--- src/rtl/param_fir_filter.sv ---
`default_nettype none
// ============================================================================
//  Module   : param_fir_filter
//  Brief    : NTAPS-tap direct-form FIR with a writable coefficient bank,
//             valid-qualified streaming and a 3-stage multiply/sum/scale pipe.
//             Define FIR_SAT_EN to clamp the scaled result into OUT_W.
//  Revision : 1.0 - initial release
// ============================================================================
module param_fir_filter #(
    parameter int NTAPS  = 6,
    parameter int DATA_W = 16,
    parameter int COEF_W = 14,
    parameter int OUT_W  = 26,
    parameter int SHIFT  = 0
) (
    input  logic                       clk,
    input  logic                       reset,
    input  logic                       in_valid,
    input  logic signed [DATA_W-1:0]   din,
    input  logic                       flush,
    input  logic                       coef_we,
    input  logic [$clog2(NTAPS)-1:0]   coef_addr,
    input  logic signed [COEF_W-1:0]   coef_data,
    output logic                       out_valid,
    output logic signed [OUT_W-1:0]    dout,
    output logic                       ovf
);

    localparam int ACC_W    = DATA_W + COEF_W + $clog2(NTAPS);
    localparam int C_PROD_W = DATA_W + COEF_W;
    localparam int C_XW     = (ACC_W > OUT_W) ? ACC_W : OUT_W;

    logic signed [DATA_W-1:0]   r_taps     [NTAPS];
    logic signed [DATA_W-1:0]   w_taps_nxt [NTAPS];
    logic signed [COEF_W-1:0]   r_coef     [NTAPS];
    logic signed [C_PROD_W-1:0] w_prod     [NTAPS];
    logic signed [C_PROD_W-1:0] r_prod     [NTAPS];
    logic signed [ACC_W-1:0]    w_sum;
    logic signed [ACC_W-1:0]    r_sum;
    logic signed [ACC_W-1:0]    w_shifted;
    logic signed [C_XW-1:0]     w_wide;
    logic signed [OUT_W-1:0]    w_dout;
    logic                       w_ovf;
    logic                       r_v1;
    logic                       r_v2;

    // Products are formed from the post-shift tap vector so a sample is
    // multiplied on the same edge it is accepted, against the pre-write coefs.
    always_comb begin
        for (int i = 0; i < NTAPS; i++) begin
            w_taps_nxt[i] = r_taps[i];
        end
        if (in_valid) begin
            w_taps_nxt[0] = din;
            for (int i = 1; i < NTAPS; i++) begin
                w_taps_nxt[i] = r_taps[i-1];
            end
        end
    end

    always_comb begin
        for (int i = 0; i < NTAPS; i++) begin
            w_prod[i] = $signed({{COEF_W{w_taps_nxt[i][DATA_W-1]}}, w_taps_nxt[i]})
                      * $signed({{DATA_W{r_coef[i][COEF_W-1]}}, r_coef[i]});
        end
    end

    always_ff @(posedge clk) begin
        if (reset || flush) begin
            for (int i = 0; i < NTAPS; i++) begin
                r_taps[i] <= '0;
            end
        end else if (in_valid) begin
            for (int i = 0; i < NTAPS; i++) begin
                r_taps[i] <= w_taps_nxt[i];
            end
        end
    end

    // Out-of-range addresses match no entry and are dropped.
    always_ff @(posedge clk) begin
        if (reset) begin
            for (int i = 0; i < NTAPS; i++) begin
                r_coef[i] <= '0;
            end
        end else if (coef_we) begin
            for (int i = 0; i < NTAPS; i++) begin
                if (32'(coef_addr) == i) begin
                    r_coef[i] <= coef_data;
                end
            end
        end
    end

    always_ff @(posedge clk) begin
        if (reset) begin
            for (int i = 0; i < NTAPS; i++) begin
                r_prod[i] <= '0;
            end
            r_v1 <= 1'b0;
        end else begin
            for (int i = 0; i < NTAPS; i++) begin
                r_prod[i] <= w_prod[i];
            end
            r_v1 <= in_valid & ~flush;
        end
    end

    always_comb begin
        w_sum = '0;
        for (int i = 0; i < NTAPS; i++) begin
            w_sum = w_sum + {{(ACC_W-C_PROD_W){r_prod[i][C_PROD_W-1]}}, r_prod[i]};
        end
    end

    always_ff @(posedge clk) begin
        if (reset) begin
            r_sum <= '0;
            r_v2  <= 1'b0;
        end else begin
            r_sum <= w_sum;
            r_v2  <= r_v1 & ~flush;
        end
    end

    assign w_shifted = r_sum >>> SHIFT;
    assign w_wide    = C_XW'(w_shifted);

`ifdef FIR_SAT_EN
    localparam logic signed [C_XW-1:0] C_MAX = {1'b0, {(C_XW-1){1'b1}}} >> (C_XW - OUT_W);
    localparam logic signed [C_XW-1:0] C_MIN = ~C_MAX;

    logic signed [C_XW-1:0] w_clip;

    always_comb begin
        w_clip = w_wide;
        w_ovf  = 1'b0;
        if (w_wide > C_MAX) begin
            w_clip = C_MAX;
            w_ovf  = 1'b1;
        end else if (w_wide < C_MIN) begin
            w_clip = C_MIN;
            w_ovf  = 1'b1;
        end
    end

    assign w_dout = OUT_W'(w_clip);
`else
    assign w_dout = OUT_W'(w_wide);
    assign w_ovf  = 1'b0;
`endif

    // dout/ovf only move on a valid result; flush drops the pending one.
    always_ff @(posedge clk) begin
        if (reset) begin
            out_valid <= 1'b0;
            dout      <= '0;
            ovf       <= 1'b0;
        end else if (flush) begin
            out_valid <= 1'b0;
        end else begin
            out_valid <= r_v2;
            if (r_v2) begin
                dout <= w_dout;
                ovf  <= w_ovf;
            end
        end
    end

endmodule
`default_nettype wire

--- config.mk ---
export PLATFORM = asap7
export DESIGN_NAME = param_fir_filter
export DESIGN_NICKNAME = d
export VERILOG_FILES = /design/src/rtl/param_fir_filter.sv
export SDC_FILE = /design/constraint.sdc
export NUM_CORES = 2
export LEC_CHECK = 0
export ABC_AREA = 1
export BUFFER_PORTS_ARGS = -buffer_cell BUFx2_ASAP7_75t_R
export CAP_MARGIN = 10
export CORE_MARGIN = 1.2
export CORE_UTILIZATION = 40
export CORNER = TC
export DETAILED_ROUTE_END_ITERATION = 6
export GPL_TIMING_DRIVEN = 0
export SKIP_LAST_GASP = 1
export SYNTH_ARGS = -nofsm -noshare
export SYNTH_HDL_FRONTEND = slang
export SYNTH_SLANG_ARGS = --single-unit
--- constraint.sdc ---
# times in ps, capacitances in fF
create_clock -name clk -period 1775 [get_ports clk]
set_clock_uncertainty 10 [all_clocks]
set_input_delay 177.5 -clock clk [delete_from_list [all_inputs] [get_ports clk]]
set_output_delay 177.5 -clock clk [all_outputs]
set_load 2 [all_outputs]
--- asap7_excerpts/config.mk ---
# Some lines of asap7/config.mk
# The design's config.mk overrides what is set with ?=.
export DONT_USE_CELLS          = *x1p*_ASAP7* *xp*_ASAP7*
export DONT_USE_CELLS          += SDF* ICG*
export PLACE_DENSITY ?= 0.60
export MIN_ROUTING_LAYER       ?= M2
export MIN_CLK_ROUTING_LAYER   ?= M4
export MAX_ROUTING_LAYER       ?= M7
--- asap7_excerpts/tech.lef ---
# Some lines of asap7/lef/asap7_tech_1x_201209.lef
LAYER M2
  TYPE ROUTING ;
  DIRECTION HORIZONTAL ;
  WIDTH 0.018 ;
  PITCH 0.045 0.036 ;
END M2
LAYER M3
  TYPE ROUTING ;
  DIRECTION VERTICAL ;
  PITCH 0.036 ;
  WIDTH 0.018 ;
END M3
LAYER M4
  TYPE ROUTING ;
  DIRECTION HORIZONTAL ;
  PITCH 0.048 ;
  WIDTH 0.024 ;
END M4
LAYER M5
  TYPE ROUTING ;
  DIRECTION VERTICAL ;
  PITCH 0.048 ;
  WIDTH 0.024 ;
END M5
LAYER M6
  TYPE ROUTING ;
  DIRECTION HORIZONTAL ;
  PITCH 0.064 ;
  WIDTH 0.032 ;
END M6
LAYER M7
  TYPE ROUTING ;
  DIRECTION VERTICAL ;
  PITCH 0.064 ;
  WIDTH 0.032 ;
  TYPE ROUTING ;
  DIRECTION VERTICAL ;
END M7
# Some lines of asap7/lef/asap7sc7p5t_28_R_1x_220121a.lef
SITE asap7sc7p5t
  CLASS CORE ;
  SIZE 0.054 BY 0.270 ;
END asap7sc7p5t
--- asap7_excerpts/setRC.tcl ---
# Some lines of asap7/setRC.tcl
# Resistance in kohm and capacitance in fF, per um of wire. Final timing uses extracted values instead.
set_layer_rc -layer M2 -resistance 4.62311E-02 -capacitance 1.84542E-01
set_layer_rc -layer M3 -resistance 3.63251E-02 -capacitance 1.53955E-01
set_layer_rc -layer M4 -resistance 2.03083E-02 -capacitance 1.89434E-01
set_layer_rc -layer M5 -resistance 1.93005E-02 -capacitance 1.71593E-01
set_layer_rc -layer M6 -resistance 1.18619E-02 -capacitance 1.76146E-01
set_layer_rc -layer M7 -resistance 1.25311E-02 -capacitance 1.47030E-01
set_wire_rc -signal -resistance 3.23151E-02 -capacitance 1.73323E-01
set_wire_rc -clock -resistance 5.13971E-02 -capacitance 1.44549E-01
--- asap7_excerpts/cells.lib ---
/* An excerpt, not the whole library; the values are those that the flow read. It holds, for a
   selection of cell families, the type with the most total area after synthesis. It also covers
   part of the worst setup path after synthesis. Some of that path's arcs have their delay table,
   with only the index points near the path's slews and loads. Where several tables fit an arc's
   edges, the slowest sets its delay; tables that set no delay on this path are left out. All files
   have the units and conditions of the first. Everything else is left out. */
/* asap7/lib/NLDM/asap7sc7p5t_INVBUF_RVT_TT_nldm_220122.lib.gz */
library (asap7sc7p5t_INVBUF_RVT_TT_nldm_211120) {
  delay_model : table_lookup;
  capacitive_load_unit (1,ff);
  leakage_power_unit : "1pW";
  time_unit : "1ps";
  voltage_unit : "1V";
  nom_temperature : 25;
  nom_voltage : 0.7;
  operating_conditions (PVT_0P7V_25C) {
    process : 1;
    temperature : 25;
    voltage : 0.7;
  }
  lu_table_template (delay_template_7x7_x1) {
    variable_1 : input_net_transition;
    variable_2 : total_output_net_capacitance;
  }
  cell (BUFx6f_ASAP7_75t_R) {
    area : 0.1458;
    pin (Y) {
      direction : output;
      function : "A";
      timing () {
        related_pin : "A";
        timing_sense : positive_unate;
        timing_type : combinational;
        cell_rise (delay_template_7x7_x1) {
          index_1 ("20, 40");
          index_2 ("5.76, 11.52");
          values ( \
            "22.1322, 26.3731", \
            "27.1907, 31.4782" \
          );
        }
      }
    }
    pin (A) {
      direction : input;
      capacitance : 1.20287;
      rise_capacitance : 1.20169;
      fall_capacitance : 1.20287;
    }
  }
  cell (INVx1_ASAP7_75t_R) {
    area : 0.04374;
    leakage_power () {
      value : 51.1588;
    }
    pin (Y) {
      direction : output;
      function : "!A";
    }
    pin (A) {
      direction : input;
      capacitance : 0.619928;
      rise_capacitance : 0.619928;
      fall_capacitance : 0.619647;
    }
  }
  cell (INVx3_ASAP7_75t_R) {
    area : 0.0729;
    pin (Y) {
      direction : output;
      function : "!A";
      timing () {
        related_pin : "A";
        timing_sense : negative_unate;
        timing_type : combinational;
        cell_rise (delay_template_7x7_x1) {
          index_1 ("5, 10, 20");
          index_2 ("5.76, 11.52");
          values ( \
            "11.4875, 19.1466", \
            "13.3293, 20.9663", \
            "17.0909, 24.6852" \
          );
        }
      }
    }
    pin (A) {
      direction : input;
      capacitance : 1.76686;
      rise_capacitance : 1.76574;
      fall_capacitance : 1.76686;
    }
  }
}
/* asap7/lib/NLDM/asap7sc7p5t_OA_RVT_TT_nldm_211120.lib.gz */
library (asap7sc7p5t_OA_RVT_TT_nldm_211120) {
  lu_table_template (delay_template_7x7_x1) {
    variable_1 : input_net_transition;
    variable_2 : total_output_net_capacitance;
  }
  cell (OA21x2_ASAP7_75t_R) {
    area : 0.10206;
    pin (Y) {
      direction : output;
      function : "(A1 * B) + (A2 * B)";
      timing () {
        related_pin : "B";
        timing_sense : positive_unate;
        timing_type : combinational;
        when : "(A1 * !A2)";
        cell_rise (delay_template_7x7_x1) {
          index_1 ("5, 10");
          index_2 ("2.88, 5.76");
          values ( \
            "25.4705, 31.8497", \
            "26.6196, 33.0126" \
          );
        }
      }
    }
    pin (A1) {
      direction : input;
      capacitance : 0.554684;
      rise_capacitance : 0.547145;
      fall_capacitance : 0.554684;
    }
    pin (A2) {
      direction : input;
      capacitance : 0.584891;
      rise_capacitance : 0.583924;
      fall_capacitance : 0.584891;
    }
    pin (B) {
      direction : input;
      capacitance : 0.572654;
      rise_capacitance : 0.572654;
      fall_capacitance : 0.565111;
    }
  }
}
/* asap7/lib/NLDM/asap7sc7p5t_SEQ_RVT_TT_nldm_220123.lib */
library (asap7sc7p5t_SEQ_RVT_TT_nldm_220123) {
  cell (DFFHQNx1_ASAP7_75t_R) {
    area : 0.2916;
    leakage_power () {
      value : 229.737;
    }
    pin (QN) {
      direction : output;
      function : "IQN";
    }
    pin (CLK) {
      direction : input;
      capacitance : 0.474736;
      rise_capacitance : 0.474467;
      fall_capacitance : 0.474736;
    }
    pin (D) {
      direction : input;
      capacitance : 0.558822;
      rise_capacitance : 0.558822;
      fall_capacitance : 0.555706;
    }
    ff (IQN,IQNN) {
      clocked_on : "CLK";
      next_state : "!D";
    }
  }
}
/* asap7/lib/NLDM/asap7sc7p5t_SIMPLE_RVT_TT_nldm_211120.lib.gz */
library (asap7sc7p5t_SIMPLE_RVT_TT_nldm_211120) {
  lu_table_template (delay_template_7x7_x1) {
    variable_1 : input_net_transition;
    variable_2 : total_output_net_capacitance;
  }
  cell (AND2x2_ASAP7_75t_R) {
    area : 0.08748;
    pin (Y) {
      direction : output;
      function : "(A * B)";
      timing () {
        related_pin : "B";
        timing_sense : positive_unate;
        timing_type : combinational;
        cell_rise (delay_template_7x7_x1) {
          index_1 ("10, 20");
          index_2 ("1.44, 2.88");
          values ( \
            "21.042, 24.6474", \
            "24.0901, 27.6689" \
          );
        }
      }
    }
    pin (A) {
      direction : input;
      capacitance : 0.483326;
      rise_capacitance : 0.483326;
      fall_capacitance : 0.470103;
    }
    pin (B) {
      direction : input;
      capacitance : 0.526322;
      rise_capacitance : 0.526025;
      fall_capacitance : 0.526322;
    }
  }
  cell (FAx1_ASAP7_75t_R) {
    area : 0.20412;
    leakage_power () {
      value : 212.189;
    }
    pin (CON) {
      direction : output;
      function : "(!A * !B) + (!A * !CI) + (!B * !CI)";
    }
    pin (SN) {
      direction : output;
      function : "(A * B * !CI) + (A * !B * CI) + (!A * B * CI) + (!A * !B * !CI)";
    }
    pin (A) {
      direction : input;
      capacitance : 1.82696;
      rise_capacitance : 1.82329;
      fall_capacitance : 1.82696;
    }
    pin (B) {
      direction : input;
      capacitance : 1.99671;
      rise_capacitance : 1.99586;
      fall_capacitance : 1.99671;
    }
    pin (CI) {
      direction : input;
      capacitance : 1.49446;
      rise_capacitance : 1.4923;
      fall_capacitance : 1.49446;
    }
  }
  cell (NAND2x1_ASAP7_75t_R) {
    area : 0.08748;
    pin (Y) {
      direction : output;
      function : "(!A) + (!B)";
      timing () {
        related_pin : "B";
        timing_sense : negative_unate;
        timing_type : combinational;
        cell_fall (delay_template_7x7_x1) {
          index_1 ("10, 20");
          index_2 ("0.72, 1.44");
          values ( \
            "8.14373, 10.2745", \
            "10.2158, 13.1088" \
          );
        }
      }
    }
    pin (A) {
      direction : input;
      capacitance : 0.990183;
      rise_capacitance : 0.990183;
      fall_capacitance : 0.953971;
    }
    pin (B) {
      direction : input;
      capacitance : 0.990331;
      rise_capacitance : 0.988843;
      fall_capacitance : 0.990331;
    }
  }
  cell (NOR2x1_ASAP7_75t_R) {
    area : 0.08748;
    leakage_power () {
      value : 82.0628;
    }
    pin (Y) {
      direction : output;
      function : "(!A * !B)";
    }
    pin (A) {
      direction : input;
      capacitance : 1.00136;
      rise_capacitance : 0.963743;
      fall_capacitance : 1.00136;
    }
    pin (B) {
      direction : input;
      capacitance : 1.01718;
      rise_capacitance : 1.01718;
      fall_capacitance : 1.01471;
    }
  }
  cell (XOR2x2_ASAP7_75t_R) {
    area : 0.16038;
    leakage_power () {
      value : 239.295;
    }
    pin (Y) {
      direction : output;
      function : "(A * !B) + (!A * B)";
      timing () {
        related_pin : "B";
        timing_sense : negative_unate;
        timing_type : combinational;
        when : "A";
        cell_rise (delay_template_7x7_x1) {
          index_1 ("20, 40, 80");
          index_2 ("1.44, 2.88");
          values ( \
            "37.7394, 41.5295", \
            "43.6157, 47.4716", \
            "52.0016, 55.7896" \
          );
        }
      }
    }
    pin (A) {
      direction : input;
      capacitance : 0.920837;
      rise_capacitance : 0.839147;
      fall_capacitance : 0.920837;
    }
    pin (B) {
      direction : input;
      capacitance : 0.972031;
      rise_capacitance : 0.972031;
      fall_capacitance : 0.964337;
    }
  }
}
# Word level (Yosys, flattened, before mapping)
# Memories as Yosys holds them, arrays and structs flattened.
# Index checks and enable logic that the tools add are counted.
[word_totals]
regBits = 55
ramBits = 360
inputBits = 38
output_inout_bits = 28
elab_cells = 100
n_memories = 3
[op_classes]
n_addsub = 5
n_mul = 6
n_eq_ne = 5
n_mux = 51
bitwise = 21
reduce_logical = 4
[mem_list]
columns = ["name", "depth", "word_bits", "rd", "rd_clocked_by_memory_dff", "write_ports", "line", "source"]
rows = [
  ["r_prod", 6, 30, 6, 0, 6, "37", "logic signed [C_PROD_W-1:0] r_prod [NTAPS];"],
  ["r_taps", 6, 16, 6, 0, 6, "33", "logic signed [DATA_W-1:0] r_taps [NTAPS];"],
  ["r_coef", 6, 14, 6, 0, 6, "35", "logic signed [COEF_W-1:0] r_coef [NTAPS];"],
]
[ops]
columns = ["op", "count"]
rows = [
  ["16-bit by 14-bit multiplier with 30-bit output", 6],
  ["30-bit 2-to-1 mux", 6],
  ["26-bit adder", 5],
  ["16-bit 2-to-1 mux", 6],
  ["96-bit 2-to-1 mux", 1],
  ["14-bit 2-to-1 mux", 6],
  ["1-bit 2-to-1 mux", 32],
  ["1-bit bitwise OR", 18],
  ["3-bit by 2-bit equality test with 1-bit output (second input constant)", 2],
  ["3-bit equality test (second input constant)", 2],
  ["3-bit by 1-bit equality test with 1-bit output (second input constant)", 1],
  ["3-bit logical NOT", 1],
  ["1-bit bitwise AND", 2],
  ["2-bit AND reduction", 1],
  ["2-bit OR reduction", 1],
  ["1-bit logical OR", 1],
  ["1-bit NOT", 1],
]

# Logic depth before layout (Yosys ltp)
[logic_depth]
ltp_word = 6
ltp_mapped = 38
mapped_depth_nobuf = 33

# Least setup slack after synthesis
# No wires, ideal clock.
[synth_timing]
path_kind = "input to register"
startpoint = "in in_valid"
endpoint = "mem r_prod[0][145] (netlist bit)"
setup_time_ps = 18.0
t_arrival_ps = 1176.2
required_ps = 1747.0
setup_slack_ps = 570.9
path_stages = 35
path_buffers = 8
path_cell_list = "BUFx6f > INVx3 > BUFx4f > BUFx6f > BUFx3 > BUFx2 > BUFx2 > BUFx2 > OR2x2 > OA21x2 > BUFx2 > NOR2x1 > FAx1 > INVx1 > FAx1 > INVx1 > FAx1 > INVx1 > FAx1 > INVx1 > FAx1 > INVx1 > FAx1 > XOR2x2 > AND2x2 > AO21x1 > AO21x1 > AND3x1 > NAND2x1 > NAND2x1 > NOR2x1 > INVx1 > AO21x1 > AND2x2 > OA21x2"
[synth_lines]
columns = ["element", "line", "source"]
rows = [
  ["start, declared", "18", "input logic in_valid,"],
  ["end, declared", "37", ""],
]

# Use of the excerpt's cells after synthesis
[synth_cell_usage]
columns = ["lib_cell", "count", "total_area_um2"]
rows = [
  ["FAx1", 1174, 239.637],
  ["DFFHQNx1", 391, 114.016],
  ["NOR2x1", 1205, 105.413],
  ["INVx1", 2108, 92.204],
  ["XOR2x2", 497, 79.709],
  ["NAND2x1", 462, 40.416],
  ["AND2x2", 441, 38.579],
  ["OA21x2", 188, 19.187],
  ["BUFx6f", 3, 0.437],
  ["INVx3", 3, 0.219],
  ["types not in the excerpt (35)", 1282, 130.112],
  ["total", 7754, 859.928],
]

# Slew, load and delay along the worst setup path after synthesis
# No wires, ideal clock.
[synth_path_start]
path_kind = "input to register"
input_arrival_ps = 177.5
[synth_arcs]
columns = ["lib_cell", "pins", "edges", "input_transition_ps", "load_cap_fF", "cell_delay_ps"]
rows = [
  ["BUFx6f", "A->Y", "fall->fall", 0.0, 8.77, 18.2],
  ["INVx3", "A->Y", "fall->rise", 14.6, 8.45, 18.6],
  ["BUFx4f", "A->Y", "rise->rise", 27.6, 8.39, 29.5],
  ["BUFx6f", "A->Y", "rise->rise", 22.7, 5.88, 22.9],
  ["BUFx3", "A->Y", "rise->rise", 13.2, 7.59, 27.3],
  ["BUFx2", "A->Y", "rise->rise", 26.3, 5.70, 33.2],
  ["BUFx2", "A->Y", "rise->rise", 28.9, 5.23, 32.9],
  ["BUFx2", "A->Y", "rise->rise", 27.0, 5.80, 33.6],
  ["OR2x2", "B->Y", "rise->rise", 29.3, 0.57, 23.5],
  ["OA21x2", "B->Y", "rise->rise", 7.9, 3.19, 26.8],
  ["BUFx2", "A->Y", "rise->rise", 19.8, 9.68, 39.3],
  ["NOR2x1", "B->Y", "rise->fall", 45.9, 2.00, 23.2],
  ["(+12 left out)", "n/a", "n/a", "n/a", "n/a", "n/a"],
  ["XOR2x2", "B->Y", "fall->rise", 77.2, 2.13, 53.2],
  ["AND2x2", "A->Y", "rise->rise", 17.5, 0.57, 20.4],
  ["AO21x1", "A2->Y", "rise->rise", 8.3, 2.07, 23.7],
  ["AO21x1", "A1->Y", "rise->rise", 22.6, 2.69, 29.0],
  ["AND3x1", "A->Y", "rise->rise", 27.6, 0.99, 29.3],
  ["NAND2x1", "B->Y", "rise->fall", 15.4, 0.99, 10.2],
  ["NAND2x1", "B->Y", "fall->rise", 11.7, 3.07, 20.4],
  ["NOR2x1", "B->Y", "rise->fall", 36.1, 0.62, 14.0],
  ["INVx1", "A->Y", "fall->rise", 16.2, 0.56, 9.7],
  ["AO21x1", "A1->Y", "rise->rise", 10.3, 1.54, 21.7],
  ["AND2x2", "B->Y", "rise->rise", 17.8, 0.55, 21.2],
  ["OA21x2", "A1->Y", "rise->rise", 8.1, 0.56, 19.7],
]
[synth_path_end]
t_arrival_ps = 1176.2
required_ps = 1747.0
setup_slack_ps = 570.9

==> summary.txt <==
Logic synthesis
  – Seq/Total Area, Yosys: 13.3%
  – Post-synthesis cell type count: 45
  – Register bit total from synthesis: 391
  – Post-synth top cells: INVx1, NOR2x1, FAx1, XOR2x2, NAND2x1
  – Share of the synthesized area in the top cell type: 27.9%
  – Yosys warns: 3
  – Synth Area per Inst: 0.111 um^2
  – Synth area leader: FAx1
  – Most area-consuming cells after synthesis: FAx1, DFFHQNx1, NOR2x1
  – Syn Nets: 8,966
  – Post-synthesis cell area: 860 um^2
  – Instance count of the mapped netlist: 7,754
  – Ys async rst share: 0%
  – Count leader, synth: INVx1
  – Ys flop type: DFFHQNx1

Clocking
  – Clock Latency Late Sink: 91 ps
  – Setup Buffers After CTS: 0
  – CTS Hold Bufs: 0
  – Clock slew at reported path FFs: around 17 ps
  – CTS tree: built
  – Clock sinks: 391
  – Post-cts sizing count: 0
  – CTS Buf Count: 24
  – H-tree depth: 1
  – Clock Tree Root: BUFx16f
  – Clock Path Buffers: 3

Floorplan
  – Core footprint: 2140 um^2
  – Boundary pin count: 66
  – Chip height: about 50 um
  – Initial Utilization: between 40% and 50%
  – Die width: 48.8 um
  – # rows: 171
  – Full die area: 2380 um^2

Route
  – DR DRC count: 0
  – WL/cell: 2.75 um
  – M4 wire length: 3090 um
  – Detailed Route WL: 22,800 um
  – Initial DRT Pass Iterations: 6
  – Number of DRC markers in iteration 0: approximately 1,400
  – Vias/cell: approximately 7.2
  – DR WL M3: 11,700 um
  – DRT antenna net count: 0
  – Routed via count: 59,400
  – WL M2: around 7600 um

Layout
  – N_diodes: 0
  – # fillers: 11,000
  – Footprint of the multi-input gates: 631 um^2
  – Nets@finish: 9,053
  – FF+latch area: about 110 um^2
  – Share of cells above drive strength 1: between 20% and 30%
  – Layout Utilization: 41.8%
  – Area grow syn2layout: 3.83%
  – Post-Layout Cell Count: 8,287

STA
  – Setup violations, final: 0
  – RSZ-0062 raised after global routing: no
  – Max-slew violations: 0
  – Final period util: 74.5%
  – Max Freq: about 0.76 GHz
  – Setup_tns: 0 ps
  – Setup WS post-layout: 452 ps
  – Worst-margin pin slew: 159 ps
  – Minimum clock period: around 1300 ps
  – Hold Vio Cnt, Final: 0
  – Worst slew margin: 50.3%

Critical path
  – R2R setup slack: 769 ps
  – CP bufs+invs: 15
  – Crit path DAT: 1381 ps
  – Startpoint types: input port
  – WS Path Type: in2reg
  – Worst setup path startpoint: in_valid
  – Capturing element type of the critical path: flop
  – Critical path required time: between 1500 and 2000 ps
  – Endpoint of the worst-slack reg-to-reg timing path: r_prod[0][145]$_SDFF_PP0_
  – Slowest stage delay, CP: 89 ps
  – Maximum fanout along the worst path: 10
  – Worst r2r src: r_taps[0][65]$_SDFFCE_PN0P_
  – CP top delay family: buffers and inverters
  – Slowest cell on the critical path: FAx1
  – Worst reg-to-reg path cell count: 31

Pwr
  – Peak VDD IR: 0.00107 V
  – Power per cell area: 773 nW/um^2
  – Static Leak: 895 nW
  – Total Power: 0.691 mW

Place
  – Post-placement cell count: 8,243
  – Gpl congestion: 0.638
  – Post-DP HPWL: 19,700 um
  – Number of port buffers: 61
  – Pre-CTS setup slack: 371 ps

Job
  – Max-Cap Viols: 0

Global route
  – Largest net degree at the start of global routing: 27
  – Vias in the first global route: 55,400
  – GRT Overall Usage: 11.6%
  – First-pass GRT wire length: 33,700 um
  – Total gr overflow: 0

Hold path
  – Hold path cells: 1
  – Type of the most critical hold path: reg2reg
  – Hold Path End: r_v2$_SDFF_PP0_
  – Hold wc startpoint: r_v1$_SDFF_PP0_

Outcome
  – Status: completed
-- cells by family after synthesis --
logic type | synth area share, %
other | 0.00509
AND/OR/NAND/NOR | 24.3
buffers and inverters | 13.3
adder cells (fa/ha/maj) | 28.1
flip-flops | 13.3
AO/OA/AOI/OAI | 10.3
XOR/XNOR | 10.7
-- how the worst max path moves through the flow --
stage,end,slack [ps],cells past startpoint
after floorplan,r_prod[0][145]$_SDFF_PP0_,571,35
after global placement,r_prod[0][145]$_SDFF_PP0_,378,35
after detailed placement,r_prod[0][145]$_SDFF_PP0_,371,36
after CTS,r_prod[0][145]$_SDFF_PP0_,462,36
after global routing,r_prod[0][145]$_SDFF_PP0_,412,36
final,r_prod[0][145]$_SDFF_PP0_,452,36
-- metal layers --
layer,part of all wire [%],global-route usage [%],up-vias
M7,0,0,-
M6,0.0088,0,0
M5,1.9,1.34,6
M4,14,3.38,240
M3,51,24.7,3975
M2,33,26.6,35100
M1,-,-,20000
-- state kept, by name (all words and copies together), names as in the netlist --
register and cells:
r_prod 156, r_taps 96, r_coef 84, dout 26, r_sum 26, out_valid 1, r_v1 1, r_v2 1
-- power by group --
part           internal [mW]  switching, mW  total, mW  leakage, nW
sequential             0.270        0.00375      0.273         85.9
clock                  0.169          0.113      0.282         23.1
combinational         0.0438         0.0904      0.135          786
total                  0.483          0.207      0.691          895
-- layout by cell type, fill, tap and decap left out, types with 16 or more instances in the layout --
master and instances:
NAND2x1 462, OR2x2 70, MAJx2 16, AND2x2 441, XOR2x2 497, NOR2x1 1205
BUFx24 26, INVx1 2108, OAI21x1 72, OA21x2 188, BUFx2 339, DFFHQNx1 391
AO21x1 258, AO32x1 115, OR3x1 27, AND3x1 113, XNOR2x2 70, FAx1 1174
AOI21x1 129, OA211x2 28
-- worst register-to-register path, delay by kind of cell, from the launching register on --
| kind | cells | stage delay [ps] |
|---|---|---|
| and+or+nand+nor | 9 | 220 |
| buffers and inverters | 8 | 170 |
| adders and majority gates | 7 | 309 |
| DFF | 1 | 52 |
| xor gates and xnor gates | 1 | 45 |
| AOI/OAI and AO/OA | 6 | 180 |
-- through the flow --
| step | instance area, um^2 | hold slack (ps) |
|---|---|---|
| 3_5_place_dp | 877 | 41.2 |
| 4_1_cts | 893 | 41.1 |
| 3_3_place_gp | 877 | 40.5 |
| 5_1_grt | 893 | 42.3 |
| 6_report | 893 | 40.5 |
| 2_1_floorplan | 860 | 38.9 |
-- final cells by class --
cell class                 count  share of cell area [%]
tie                            1                 0.00490
buffer                       292                    2.46
clock buffer                  32                    1.44
tap                          428                    1.40
timing repair buffer          61                   0.498
multi-input combinational   4955                    70.7
sequential                   391                    12.8
inverter                    2115                    10.4
clock inverter                12                   0.359
No activity file was read; power rests on OpenSTA's default activity.
